**src/rtl/subtractor_serial_8bit.sv**
```systemverilog
// Bit-serial subtractor: diff = min - sub - preB, one bit per clock, LSB first, with a start/done handshake.
// Latency: done and the result appear WIDTH cycles after the accepting edge; busy is high for WIDTH+1 cycles.
// Backpressure: none; start is only sampled in IDLE and is ignored while busy.
module subtractor_serial_8bit #(
    parameter int WIDTH = 8
) (
    input  logic             clk,
    input  logic             rst,
    input  logic             start,
    input  logic [WIDTH-1:0] min,
    input  logic [WIDTH-1:0] sub,
    input  logic             preB,
    output logic             busy,
    output logic             done,
    output logic [WIDTH-1:0] diff,
    output logic             proB
);
    localparam int CW = $clog2(WIDTH + 1);

    typedef enum logic [1:0] {IDLE, SHIFT, DONE} state_t;

    state_t           state_q, state_d;
    logic [WIDTH-1:0] opa_q, opa_d;
    logic [WIDTH-1:0] opb_q, opb_d;
    logic             brw_q, brw_d;
    logic [WIDTH-1:0] res_q, res_d;
    logic [CW-1:0]    cnt_q, cnt_d;
    logic [WIDTH-1:0] diff_q, diff_d;
    logic             prob_q, prob_d;
    logic             busy_q, busy_d;
    logic             done_q, done_d;

    logic             d_bit;
    logic             brw_nxt;

    always_comb begin
        d_bit   = opa_q[0] ^ opb_q[0] ^ brw_q;
        brw_nxt = (~opa_q[0] & opb_q[0]) | (~opa_q[0] & brw_q) | (opb_q[0] & brw_q);

        state_d = state_q;
        opa_d   = opa_q;
        opb_d   = opb_q;
        brw_d   = brw_q;
        res_d   = res_q;
        cnt_d   = cnt_q;
        diff_d  = diff_q;
        prob_d  = prob_q;

        case (state_q)
            IDLE: begin
                if (start) begin
                    opa_d   = min;
                    opb_d   = sub;
                    brw_d   = preB;
                    res_d   = '0;
                    cnt_d   = '0;
                    state_d = SHIFT;
                end
            end
            SHIFT: begin
                opa_d = opa_q >> 1;
                opb_d = opb_q >> 1;
                brw_d = brw_nxt;
                // New bit enters at the MSB so the LSB-first stream lands in order.
                res_d = {d_bit, res_q[WIDTH-1:1]};
                cnt_d = cnt_q + CW'(1);
                if (cnt_q == CW'(WIDTH - 1)) begin
                    diff_d  = res_d;
                    prob_d  = brw_nxt;
                    state_d = DONE;
                end
            end
            DONE:    state_d = IDLE;
            default: state_d = IDLE;
        endcase

        busy_d = (state_d != IDLE);
        done_d = (state_d == DONE);
    end

    always_ff @(posedge clk or posedge rst) begin
        if (rst) begin
            state_q <= IDLE;
            opa_q   <= '0;
            opb_q   <= '0;
            brw_q   <= 1'b0;
            res_q   <= '0;
            cnt_q   <= '0;
            diff_q  <= '0;
            prob_q  <= 1'b0;
            busy_q  <= 1'b0;
            done_q  <= 1'b0;
        end else begin
            state_q <= state_d;
            opa_q   <= opa_d;
            opb_q   <= opb_d;
            brw_q   <= brw_d;
            res_q   <= res_d;
            cnt_q   <= cnt_d;
            diff_q  <= diff_d;
            prob_q  <= prob_d;
            busy_q  <= busy_d;
            done_q  <= done_d;
        end
    end

    assign busy = busy_q;
    assign done = done_q;
    assign diff = diff_q;
    assign proB = prob_q;

endmodule

```
**config.mk**
```make
export PLATFORM = asap7
export DESIGN_NAME = subtractor_serial_8bit
export DESIGN_NICKNAME = d
export VERILOG_FILES = /design/src/rtl/subtractor_serial_8bit.sv
export SDC_FILE = /design/constraint.sdc
export NUM_CORES = 1
export LEC_CHECK = 0
export ABC_CLOCK_PERIOD_IN_PS = 211
export BUFFER_PORTS_ARGS = -buffer_cell BUFx2_ASAP7_75t_R
export CAP_MARGIN = 20
export CORE_MARGIN = 3
export CORE_UTILIZATION = 52
export CORNER = TC
export CTS_CLUSTER_SIZE = 40
export DETAILED_ROUTE_END_ITERATION = 7
export GPL_TIMING_DRIVEN = 0
export HOLD_SLACK_MARGIN = 5.0
export PLACE_DENSITY = 0.78
export REMOVE_ABC_BUFFERS = 1
export SKIP_CTS_REPAIR_TIMING = 1
export SLEW_MARGIN = 30
export SYNTH_ARGS = -nofsm -noshare
export SYNTH_HDL_FRONTEND = slang
export SYNTH_SLANG_ARGS = --single-unit
```
**constraint.sdc**
```tcl
# times in ps, capacitances in fF
create_clock -name clk -period 211 [get_ports clk]
set_input_delay 10.55 -clock clk [delete_from_list [all_inputs] [get_ports clk]]
set_output_delay 10.55 -clock clk [all_outputs]
set_load 0.5 [all_outputs]
```
# After elaboration in Yosys (flattened, before gate mapping)
# Index checks and enable logic that the tools add are counted.
[totals]
ram_bits = 0
mem_count = 0
latchBits = 0
romBits = 0
register_bits = 42
[classes]
reduce_logical = 5
mux = 13
addsub = 1
n_shift = 0
div_mod_pow = 0
bitwise = 8
eq_ne = 4
n_mul = 0
n_lt_le_gt_ge = 0
[op_table]
columns = ["operator", "n"]
rows = [
  ["case mux 8 bit (2 select lines)", 3],
  ["2-to-1 mux 8 bit", 3],
  ["case mux 4 bit (2 select lines)", 1],
  ["adder 4 x 1 -> 4 bit, second input constant", 1],
  ["== test 4 x 3 -> 1 bit, second input constant", 1],
  ["2-to-1 mux 2 bit", 2],
  ["2-to-1 mux 4 bit", 1],
  ["case mux 2 bit (2 select lines)", 1],
  ["AND reduction 2 bit", 2],
  ["nonzero test 2 bit", 2],
  ["AND 1 bit", 3],
  ["== test 2 x 1 -> 1 bit, second input constant", 1],
  ["== test 2 bit, second input constant", 1],
  ["logical NOT 2 bit", 1],
  ["!= test 2 bit, second input constant", 1],
  ["OR 1 bit", 2],
  ["case mux 1 bit (2 select lines)", 1],
  ["XOR 1 bit", 2],
  ["2-to-1 mux 1 bit", 1],
  ["inverter 1 bit", 1],
]

# Depth between registers and ports, before layout
# Gate-level depths: netlist (run 1).
[depth]
ltp_word = 5
ltp_mapped = 8
ltp_nobuf = 5

# Worst setup path after synthesis (run 1)
# OpenSTA, ideal clock, no wires.
[synth_path]
path_kind = "register -> register"
from = "register done (netlist name)"
to = "register opa_q[4]"
path_buffers = 3
synth_period_minus_slack_ps = 239.2
setup_time_ps = 24.2
setup_slack_ps = -28.2
required_time_ps = 186.8
stages_incl_launch_ff = 9
t_arrival_ps = 215.1
path_cell_list = "DFFASRHQNx1 BUFx12f INVx11 AO21x2 BUFx6f INVx5 BUFx12f OA211x2 AOI21x1"
[synth_rtl]
columns = ["item", "line", "source"]
rows = [
  ["end signal: assignment", "95", "opa_q <= opa_d;"],
  ["end: declaration", "23", "logic [WIDTH-1:0] opa_q, opa_d;"],
]

==> out/qor_table.md, run 1 <==
| Metric | Value |
|:---|:---|
| Outcome | finished with violations |
| Violations in the final reports | setup timing |
| Dominant cells by area after synthesis | DFFASRHQNx1 53%, OAI22x1 8.1%, AO22x1 7.7%, INVx1 5.5%, AOI21x1 4.5% |
| Final core utilization | 76.6% |
| Number of antenna diodes | 0 |
| Total number of vias | 2218 |
| # clock sinks | 40 |
| Fin nets | 332 |
| Weighted congestion at the end of routability-driven global placement | 0.527 |
| Arithmetic-cell share of the synthesized area counting full adders, half adders and majority gates | 0.709% |
| Unrepaired setup endpoints after global routing | true |
| Std-Cell Rows | 26 |
| Placed Cells incl. Taps | 297 |
| Die footprint | 181 µm² |
| Maximum number of pins on one net before global-route repair | 22 |
| Final Non-Filler Cells | 364 |
| First-pass iteration count of the detailed router | 4 |
| Leftover overflow at the end of global routing | 0 |
| Dominant cell by count in the synthesized netlist | DFFASRHQNx1 |
| Setup violation total in the final timing report | 36 |
| Number of remaining DRC errors | 0 |
| Post-detailed-route wirelength per cell | 1.82 µm |
| Worst setup path class | register to register |
| Worst clock skew on the final layout | 6.07 ps |
| CTS tree | done |
| Synthesized area | 28.8 µm² |
| Worst-path fanout max | 8 |
| Critical path required time | 249 ps |
| Share of final-layout standard cells stronger than drive strength 1 | 40.1% |
| Final WS setup | -34.8 ps |
| Avg Synthesized Cell Area | 0.158 µm² |
| # port buffers | 30 |
| CP Launch Type | register |
| Total leakage power | 0.0283 µW |
| Fmax | 4070 MHz |
| Hold-critical path depth | 5 |
| Worst slew margin relative to its limit | 74.2% |
| Post-synth top flop | DFFASRHQNx1 |
| Clk Tree Root Cell | BUFx2 |
| Non-Filler Cell Area, Final | 39.8 µm² |
| Combinational family with the most area after synthesis | compound AO/OA/AOI/OAI gates |
| Final Cycle Share | 116% |
| Data arrival time at the worst-slack endpoint | 284 ps |
| Via count normalized by instance count | 6.09 |
| Actual slew at the worst max-slew pin | 82.6 ps |
| Final Hold Viols | 0 |
| Global-route track usage on M4 | 1.91% |
| Power density over the cells | 29500 nW/µm² |
| Width of the die | 13.4 µm |
| Xor/xnor share of the synthesized area | 0% |
| Worst vdd rail ir drop | 7.46 mV |
| I/O pin count | 31 |
| H-tree depth | 2 |
| Vias in the first global route | 1723 |
| All-Layer GR Usage | 3.74% |
| Capturing element type of the critical path | register |
| Sequential element share of the synthesized area | 52.7% |
| Routed wire length | 664 µm |
| Worst-case clock buffer depth | 2 |
| Dominant cell type by area after synthesis | DFFASRHQNx1 |
| Type of the most critical hold path | input port to register |
| Fraction of post-synthesis cell area in the top cell type by area | 52.7% |
| Commonest cells in the synthesized netlist | 40 x DFFASRHQNx1, 36 x INVx1, 17 x AO22x1 |
| Total CTS buffers | 5 |
| Most used routing layer | M2 |
| Placeable Area | 51.9 µm² |
| M2 demand-to-capacity share in global routing | 7.87% |
| Latest clock arrival within the worst-skew pair | 56 ps |
| CTS clock-pin slew for the worst setup and hold paths | 38 ps |
| Number of cells traversed by the worst register-to-register path | 6 |
| Starting Density | 55.4% |
| Floorplan die height | 13.4 µm |
| Post-place instance area | 33.8 µm² |
| Final total negative setup slack | -659 ps |
| Register bit count reported by yosys | 40 |
| Iteration-0 DRC Markers | 94 |
| Share of flip-flops with an asynchronous set or reset after synthesis | 100% |
| Gate Count Post-Synth | 182 |
| Remaining antenna violation count | 0 |
| Number of distinct library cell variants in the gate-level netlist after synthesis | 26 |
| Count of yosys warnings during synthesis | 1 |
| Area fraction in compound gates after synthesis | 28.6% |
| Number of violations of the max-capacitance limit | 0 |
| Final Slew Violations | 0 |
| Shortest clock period the worst path allows after layout | 246 ps |
| Global-route wire length before repair | 852 µm |
| Dpl hpwl | 411 µm |
| P&R area growth vs syn | 38.1% |
| Post-synthesis share of cell area spent on and, or, nand and nor gates | 7.04% |
| GRT M3 Usage | 6.40% |
path summary, 6_finish.rpt:
| kind | slack (ps) | startpoint | to |
|---|---|---|---|
| min | 6 | min[5] | opa_q[5] |
| min in group asynchronous | 12 | rst | opb_q[5] |
| max reg2reg | -35 | done | diff[7] |
| max in group asynchronous | 124 | rst | diff[6] |
| min reg2reg | 53 | res_q[1] | diff[0] |
| max | -35 | done | diff[7] |
cell type report:
type	instances	area [µm²]
flip-flops and latches	40	15.2
inverters	39	1.98
clock inverters	1	0.0729
well taps	52	1.52
repair buffers	91	7.87
fillers	226	12.2
tie cells	40	1.75
multi-input cells	94	10.8
clock buffers	7	0.642
placed cells by master (no fill, tap or decap), drive strengths merged:
master,count
OA21,2
AO21,15
AOI21,11
OR2,1
BUF,98
AO221,1
AND2,10
OA211,4
AND3,3
NAND2,3
OAI22,16
OR4,2
AO32,2
DFFASRHQN,40
TIEHI,40
FA,1
INV,40
OR3,6
AO22,17
metrics by stage:
| step | setup slack, ps | total power, µW | hold slack (ps) |
|---|---|---|---|
| after floorplan | -112 | 843 | 35.2 |
| after global placement | -152 | 929 | 52.8 |
| after detailed placement | -126 | 944 | 12.8 |
| after CTS | -135 | 1060 | -54.2 |
| after global routing | -38.7 | 1220 | 6.28 |
| final | -34.8 | 1170 | 6.26 |
state kept, by name, summed over array words and instances, names as in the netlist:
name     cells
proB         1
brw_q        1
state_q      1
diff         8
res_q        7
busy         1
opb_q        8
cnt_q        4
opa_q        8
done         1
worst max-delay path: stages (launching register included):
cell	delay (ps)
DFFASRHQNx1	69
BUFx6f	25
BUFx12f	20
INVx11	7
OR4x2	58
INVx4	19
OA21x2	25
metal layers:
metal | routed length [µm] | part of all wire (%)
M2 | 199 | 30
M3 | 314 | 47
M4 | 95 | 14
M5 | 54 | 8.1
M6 | 0 | 0
M7 | 0 | 0
cell families (layout without fill, tap and decap cells):
| family | after synthesis | after routing |
|---|---|---|
| DFF | 40 | 40 |
| and+or+nand+nor | 23 | 25 |
| other | 1 | 40 |
| AOI/OAI and AO/OA | 68 | 68 |
| buffers and inverters | 49 | 138 |
| adders and majority gates | 1 | 1 |
power by group:
group	total, µW	switching, µW	internal (µW)	leakage, µW
Combinational	601	280	321	0.0207
Clock	124	73.6	50.4	0.000793
Sequential	450	92.4	358	0.00673
Total	1170	446	729	0.0283
Power figures use the tool's default switching activity.
==> run 2, diff against run 1 <==
Settings changed: PLACE_DENSITY 0.78 to 0.79.
==> out/qor_table.md, run 2 (synthesis gave the netlist of run 1 again) <==
| Metric | Value | vs previous |
|:---|:---|:---|
| Power density over the cells | 30000 nW/µm² | was 29500 nW/µm² |
| Type of the most critical hold path | input port to register | unchanged |
| Dpl hpwl | 415 µm | was 411 µm |
| CP dominant cell by count | BUFx12f |  |
| Leftover overflow at the end of global routing | 0 | unchanged |
| Actual slew at the worst max-slew pin | 75.7 ps | was 82.6 ps |
| CTS clock-pin slew for the worst setup and hold paths | 38 ps | about the same |
| Latest clock arrival within the worst-skew pair | 54 ps | was 56 ps |
| Crit-path leading delay family | buffers and inverters | unchanged |
| Clk Tree Root Cell | BUFx2 | unchanged |
| # clock sinks | 40 | unchanged |
| Final Cycle Share | 123% | was 116% |
| Worst-case clock buffer depth | 2 | unchanged |
| Number of violations of the max-capacitance limit | 0 | unchanged |
| Floorplan die height | 13.4 µm | unchanged |
| Most common library cell in the layout ignoring fill and taps | BUFx2 | unchanged |
| Fmax | 3850 MHz | was 4070 MHz |
| Number of antenna diodes | 0 | unchanged |
| # port buffers | 30 | unchanged |
| Worst clock skew on the final layout | 5.69 ps | was 6.07 ps |
| Buffering stage count on the worst path with inverters included | 5 | was 4 |
| Std-Cell Rows | 26 | unchanged |
| Final total power | 1210 µW | was 1170 µW |
| Number of cells traversed by the worst register-to-register path | 8 | was 6 |
| Total CTS buffers | 5 | unchanged |
| All-Layer GR Usage | 3.76% | was 3.74% |
| Data arrival time at the worst-slack endpoint | 295 ps | was 284 ps |
| CTS tree | done | unchanged |
| Placeable Area | 51.9 µm² | unchanged |
| Post-detailed-route wirelength per cell | 1.70 µm | was 1.82 µm |
| Critical path required time | 246 ps | was 249 ps |
| Maximum number of pins on one net before global-route repair | 22 | unchanged |
| Worst-path fanout max | 7 | was 8 |
| Total number of vias | 2201 | was 2218 |
| CP Launch Type | register | unchanged |
| H-tree depth | 2 | unchanged |
| Width of the die | 13.4 µm | unchanged |
| Violations in the final reports | setup timing | unchanged |
| Fin nets | 338 | was 332 |
| Unrepaired setup endpoints after global routing | true | unchanged |
| Flop-to-flop setup slack | -49 ps | was -35 ps |
| Non-Filler Cell Area, Final | 40.5 µm² | was 39.8 µm² |
| Final Non-Filler Cells | 370 | was 364 |
| Cell-by-cell listing of the critical path | BUFx6f > BUFx12f > BUFx12f > INVx11 > AO21x2 > INVx5 > OA211x2 > AOI21x1 | was BUFx6f > BUFx12f > INVx11 > OR4x2 > INVx4 > OA21x2 |
| Worst setup path class | register to register | unchanged |
| Placed Cells incl. Taps | 298 | was 297 |
| Global-route track usage on M4 | 2.04% | was 1.91% |
| Worst R2R Start | done | unchanged |
| Share of final-layout standard cells stronger than drive strength 1 | 41.2% | was 40.1% |
| GRT M3 Usage | 6.62% | was 6.40% |
| Most used cells in the layout excluding fill and tap cells | 66 x BUFx2, 40 x DFFASRHQNx1, 40 x TIEHIx1 | was 70 x BUFx2, 40 x DFFASRHQNx1, 40 x TIEHIx1 |
| Final Hold Viols | 0 | unchanged |
| Remaining antenna violation count | 0 | unchanged |
| Most used routing layer | M2 | unchanged |
| Hold-critical path depth | 4 | was 5 |
| P&R area growth vs syn | 40.6% | was 38.1% |
| Largest stage delay, worst path | 71 ps | was 69 ps |
| Worst R2R End | brw_q | was diff[7] |
| Starting Density | 55.4% | unchanged |
| Global-route wire length before repair | 870 µm | was 852 µm |
| Vias in the first global route | 1796 | was 1723 |
| M2 demand-to-capacity share in global routing | 7.84% | was 7.87% |
| M3 wire len | 315 µm | was 314 µm |
| Post-place instance area | 33.9 µm² | was 33.8 µm² |
| Flip-flop and latch area | 15.2 µm² | unchanged |
| I/O pin count | 31 | unchanged |
| Capturing element type of the critical path | register | unchanged |
| Fillers | 224 | was 226 |
| Detailed-routing wirelength on M2 | 212 µm | was 199 µm |
| Worst slew margin relative to its limit | 76.3% | was 74.2% |
| Number of remaining DRC errors | 0 | unchanged |
| DR WL M4 | 71 µm | was 95 µm |
| Highest-delay cell along the critical path | DFFASRHQNx1 | unchanged |
| Iteration-0 DRC Markers | 67 | was 94 |
| Routed wire length | 630 µm | was 664 µm |
| Worst vdd rail ir drop | 7.50 mV | was 7.46 mV |
| Total leakage power | 0.0302 µW | was 0.0283 µW |
| Final core utilization | 77.9% | was 76.6% |
| Footprint of the multi-input gates | 10.7 µm² | was 10.8 µm² |
| Final Slew Violations | 0 | unchanged |
| Via count normalized by instance count | 5.95 | was 6.09 |
| Shortest clock period the worst path allows after layout | 260 ps | was 246 ps |
| Worst hold start | min[1] | was min[5] |
| Weighted congestion at the end of routability-driven global placement | 0.525 | was 0.527 |
| First-pass iteration count of the detailed router | 4 | unchanged |
| Final WS setup | -48.9 ps | was -34.8 ps |
| Die footprint | 181 µm² | unchanged |
| WHS Endpoint | opa_q[1] | was opa_q[5] |
| Outcome | finished with violations | unchanged |
| Setup violation total in the final timing report | 41 | was 36 |
==> run 2: cell type report <==
cell class                      instances  area share (%)
Clock inverter                          1           0.180
Sequential cell                        40            37.5
Inverter                               39            4.90
Clock buffer                            7            1.59
Tap cell                               52            3.75
Multi-Input combinational cell         93            26.5
Tie cell                               40            4.32
Timing Repair Buffer                   98            21.3
==> run 2: layer usage <==
| layer | vias up | share of wire [%] |
|---|---|---|
| M7 | - | 0 |
| M6 | 0 | 0 |
| M5 | 0 | 4.9 |
| M4 | 29 | 11 |
| M3 | 147 | 50 |
| M2 | 1177 | 34 |
| M1 | 848 | - |
==> run 2: worst max path at each step <==
stage                     from        to  slack (ps)  depth (start not counted)
floorplan                 done  opa_q[0]        -112                          3
global placement          done  opa_q[2]        -152                          3
detailed placement  state_q[0]  opa_q[3]        -127                          4
CTS                 state_q[0]  opa_q[3]        -137                          4
global route              done   diff[7]         -55                          7
finish                    done     brw_q         -49                          8
==> run 2: stage by stage <==
| stage | hold WS (ps) | setup TNS (ps) | worst slack (ps) |
|---|---|---|---|
| floorplan | 35.2 | -3324 | -112 |
| global placement | 52.8 | -4660 | -152 |
| detailed placement | 23.5 | -3865 | -127 |
| CTS | -42.4 | -4098 | -137 |
| global route | 5.60 | -1420 | -54.6 |
| finish | 7.80 | -1187 | -48.9 |
==> run 2: power by group <==
| group | internal [µW] | switching (µW) |
|---|---|---|
| combinational | 359 | 281 |
| sequential | 358 | 93.6 |
| clock | 50.5 | 72.6 |
| total | 767 | 447 |
==> run 2: worst reg2reg max path, stage delays in order, from the launching register on <==
cell and delay [ps]:
DFFASRHQNx1 71, BUFx6f 26, BUFx12f 19, BUFx12f 20
INVx11 10, AO21x2 30, INVx5 13, OA211x2 39
AOI21x1 13
==> run 3, diff against run 2 <==
Settings changed: ABC_CLOCK_PERIOD_IN_PS 211 to 260, CORE_MARGIN 3 to 2.5, CORE_UTILIZATION 52 to 57, PLACE_DENSITY 0.79 to 0.82, SKIP_LAST_GASP set to 1.
Clock period 211 ps to 260 ps, I/O delays scaled along.
==> out/qor_table.md, run 3 (synthesis gave the netlist of run 1 again) <==
| Metric | Value | vs previous |
|:---|:---|:---|
| Clk Tree Root Cell | BUFx2 | unchanged |
| Share of final-layout standard cells stronger than drive strength 1 | 35.4% | was 41.2% |
| Hold Slack | 6.93 ps | was 7.80 ps |
| Remaining antenna violation count | 0 | unchanged |
| Total number of vias | 2121 | was 2201 |
| Final WS setup | 9.24 ps | was -48.9 ps |
| Width of the die | 12.1 µm | was 13.4 µm |
| Via count normalized by instance count | 6.22 | was 5.95 |
| Worst clock skew on the final layout | 6.59 ps | was 5.69 ps |
| CTS clock-pin slew for the worst setup and hold paths | 41 ps | was 38 ps |
| Fmax | 3990 MHz | was 3850 MHz |
| Iteration-0 DRC Markers | 79 | was 67 |
| Final Hold Viols | 0 | unchanged |
| Outcome | finished, final reports clean | was finished with violations |
| Starting Density | 60.8% | was 55.4% |
| Routed wire length | 589 µm | was 630 µm |
| Fillers | 220 | was 224 |
| Unrepaired setup endpoints after global routing | false | was true |
| H-tree depth | 2 | unchanged |
| Setup violation total in the final timing report | 0 | was 41 |
| First-pass iteration count of the detailed router | 2 | was 4 |
| Maximum number of pins on one net before global-route repair | 23 | was 22 |
| Final core utilization | 79.2% | was 77.9% |
| Latest clock arrival within the worst-skew pair | 56 ps | was 54 ps |
| Number of violations of the max-capacitance limit | 0 | unchanged |
| Worst R2R End | opa_q[4] | was brw_q |
| Critical path required time | 296 ps | was 246 ps |
| Worst-path fanout max | 12 | was 7 |
| Die footprint | 147 µm² | was 181 µm² |
| Actual slew at the worst max-slew pin | 105 ps | was 75.7 ps |
| Leftover overflow at the end of global routing | 0 | unchanged |
| Weighted congestion at the end of routability-driven global placement | 0.524 | was 0.525 |
| Launch point of the critical path | done | unchanged |
| Final Slew Violations | 0 | unchanged |
| All-Layer GR Usage | 4.59% | was 3.76% |
| Worst vdd rail ir drop | 5.79 mV | was 7.50 mV |
| # port buffers | 30 | unchanged |
| Capture point of the critical path | opa_q[4] | was brw_q |
| Capturing element type of the critical path | register | unchanged |
| # clock sinks | 40 | unchanged |
| P&R area growth vs syn | 30.3% | was 40.6% |
| Type of the most critical hold path | input port to register | unchanged |
| Flop-to-flop setup slack | 9 ps | was -49 ps |
| Total CTS buffers | 5 | unchanged |
| Number of antenna diodes | 0 | unchanged |
| Std-Cell Rows | 25 | was 26 |
| Worst setup path class | register to register | unchanged |
| Data arrival time at the worst-slack endpoint | 287 ps | was 295 ps |
| Placeable Area | 47.4 µm² | was 51.9 µm² |
| Worst slew margin relative to its limit | 67.1% | was 76.3% |
| Number of remaining DRC errors | 0 | unchanged |
| Worst R2R Start | done | unchanged |
| Most used cells in the layout excluding fill and tap cells | 61 x BUFx2, 40 x DFFASRHQNx1, 40 x TIEHIx1 | was 66 x BUFx2, 40 x DFFASRHQNx1, 40 x TIEHIx1 |
| CP Launch Type | register | unchanged |
| Fin nets | 311 | was 338 |
| I/O pin count | 31 | unchanged |
| Placement Setup Slack | -76.8 ps | was -127 ps |
| Vias in the first global route | 1834 | was 1796 |
| Worst-case clock buffer depth | 2 | unchanged |
| Global-route wire length before repair | 890 µm | was 870 µm |
| Most common library cell in the layout ignoring fill and taps | BUFx2 | unchanged |
| Final Cycle Share | 96.4% | was 123% |
| CTS tree | done | unchanged |
| Post-detailed-route wirelength per cell | 1.73 µm | was 1.70 µm |
| Shortest clock period the worst path allows after layout | 251 ps | was 260 ps |
| Power density over the cells | 24200 nW/µm² | was 30000 nW/µm² |
| Floorplan die height | 12.1 µm | was 13.4 µm |
| Dpl hpwl | 396 µm | was 415 µm |
| Total leakage power | 0.0247 µW | was 0.0302 µW |
| Number of cells traversed by the worst register-to-register path | 6 | was 8 |
==> run 3: changes by cell type in the layout (fill, tap and decap cells not counted) <==
cell | previous run | this run
INVx2 | 2 | 1
BUFx12f | 3 | 1
BUFx3 | 28 | 9
BUFx6f | 6 | 4
AND2x4 | 2 | 0
INVx1 | 34 | 35
INVx4 | 1 | 2
AND2x2 | 8 | 10
BUFx2 | 66 | 61
==> run 3: final cells by class <==
class	count	area (µm²)	area share, %
clock buffers	6	0.569	1.52
multi-input cells	93	10.6	28.3
flip-flops and latches	40	15.2	40.4
inverters	39	1.97	5.24
repair buffers	71	5.83	15.5
well taps	50	1.46	3.89
clock inverters	2	0.160	0.427
tie cells	40	1.75	4.66
==> run 3: metrics by stage <==
step / setup TNS, ps / area, µm² / instances / total power (µW)
final: 0 / 37.5 / 341 / 907
after global routing: 0 / 37.5 / 341 / 945
after CTS: -1616 / 34.2 / 302 / 862
after global placement: -2693 / 32.9 / 291 / 753
after detailed placement: -1458 / 33.5 / 294 / 766
after floorplan: -1424 / 29.3 / 211 / 685
==> run 3: layer usage <==
metal / track usage, % / wire (µm) / vias up
M7: 0 / 0 / -
M4: 1.99 / 79 / 26
M1: - / - / 794
M5: 2.39 / 32 / 0
M3: 8.87 / 283 / 177
M6: 0 / 0 / 0
M2: 9.23 / 193 / 1124
==> run 3: how the worst min path moves through the flow <==
stage / endpoint / cells after the start / slack [ps] / startpoint
after detailed placement: opb_q[4] / 2 / 36 / rst
final: opb_q[4] / 4 / 7 / sub[4]
after global routing: opb_q[7] / 4 / 5 / sub[7]
after global placement: opb_q[4] / 3 / 55 / sub[4]
after CTS: opb_q[4] / 2 / -29 / rst
after floorplan: opa_q[3] / 2 / 38 / min[3]
==> run 3: worst max-delay path: stages, from the launching register on <==
cell and delay, ps:
DFFASRHQNx1 82, BUFx6f 33, INVx11 11, AO21x2 26, INVx5 18, OA211x2 44, AOI21x1 13
==> run 3: where the power goes <==
part | switching (µW) | internal [µW]
clock | 62.0 | 39.1
sequential | 73.0 | 290
combinational | 213 | 230
total | 348 | 559
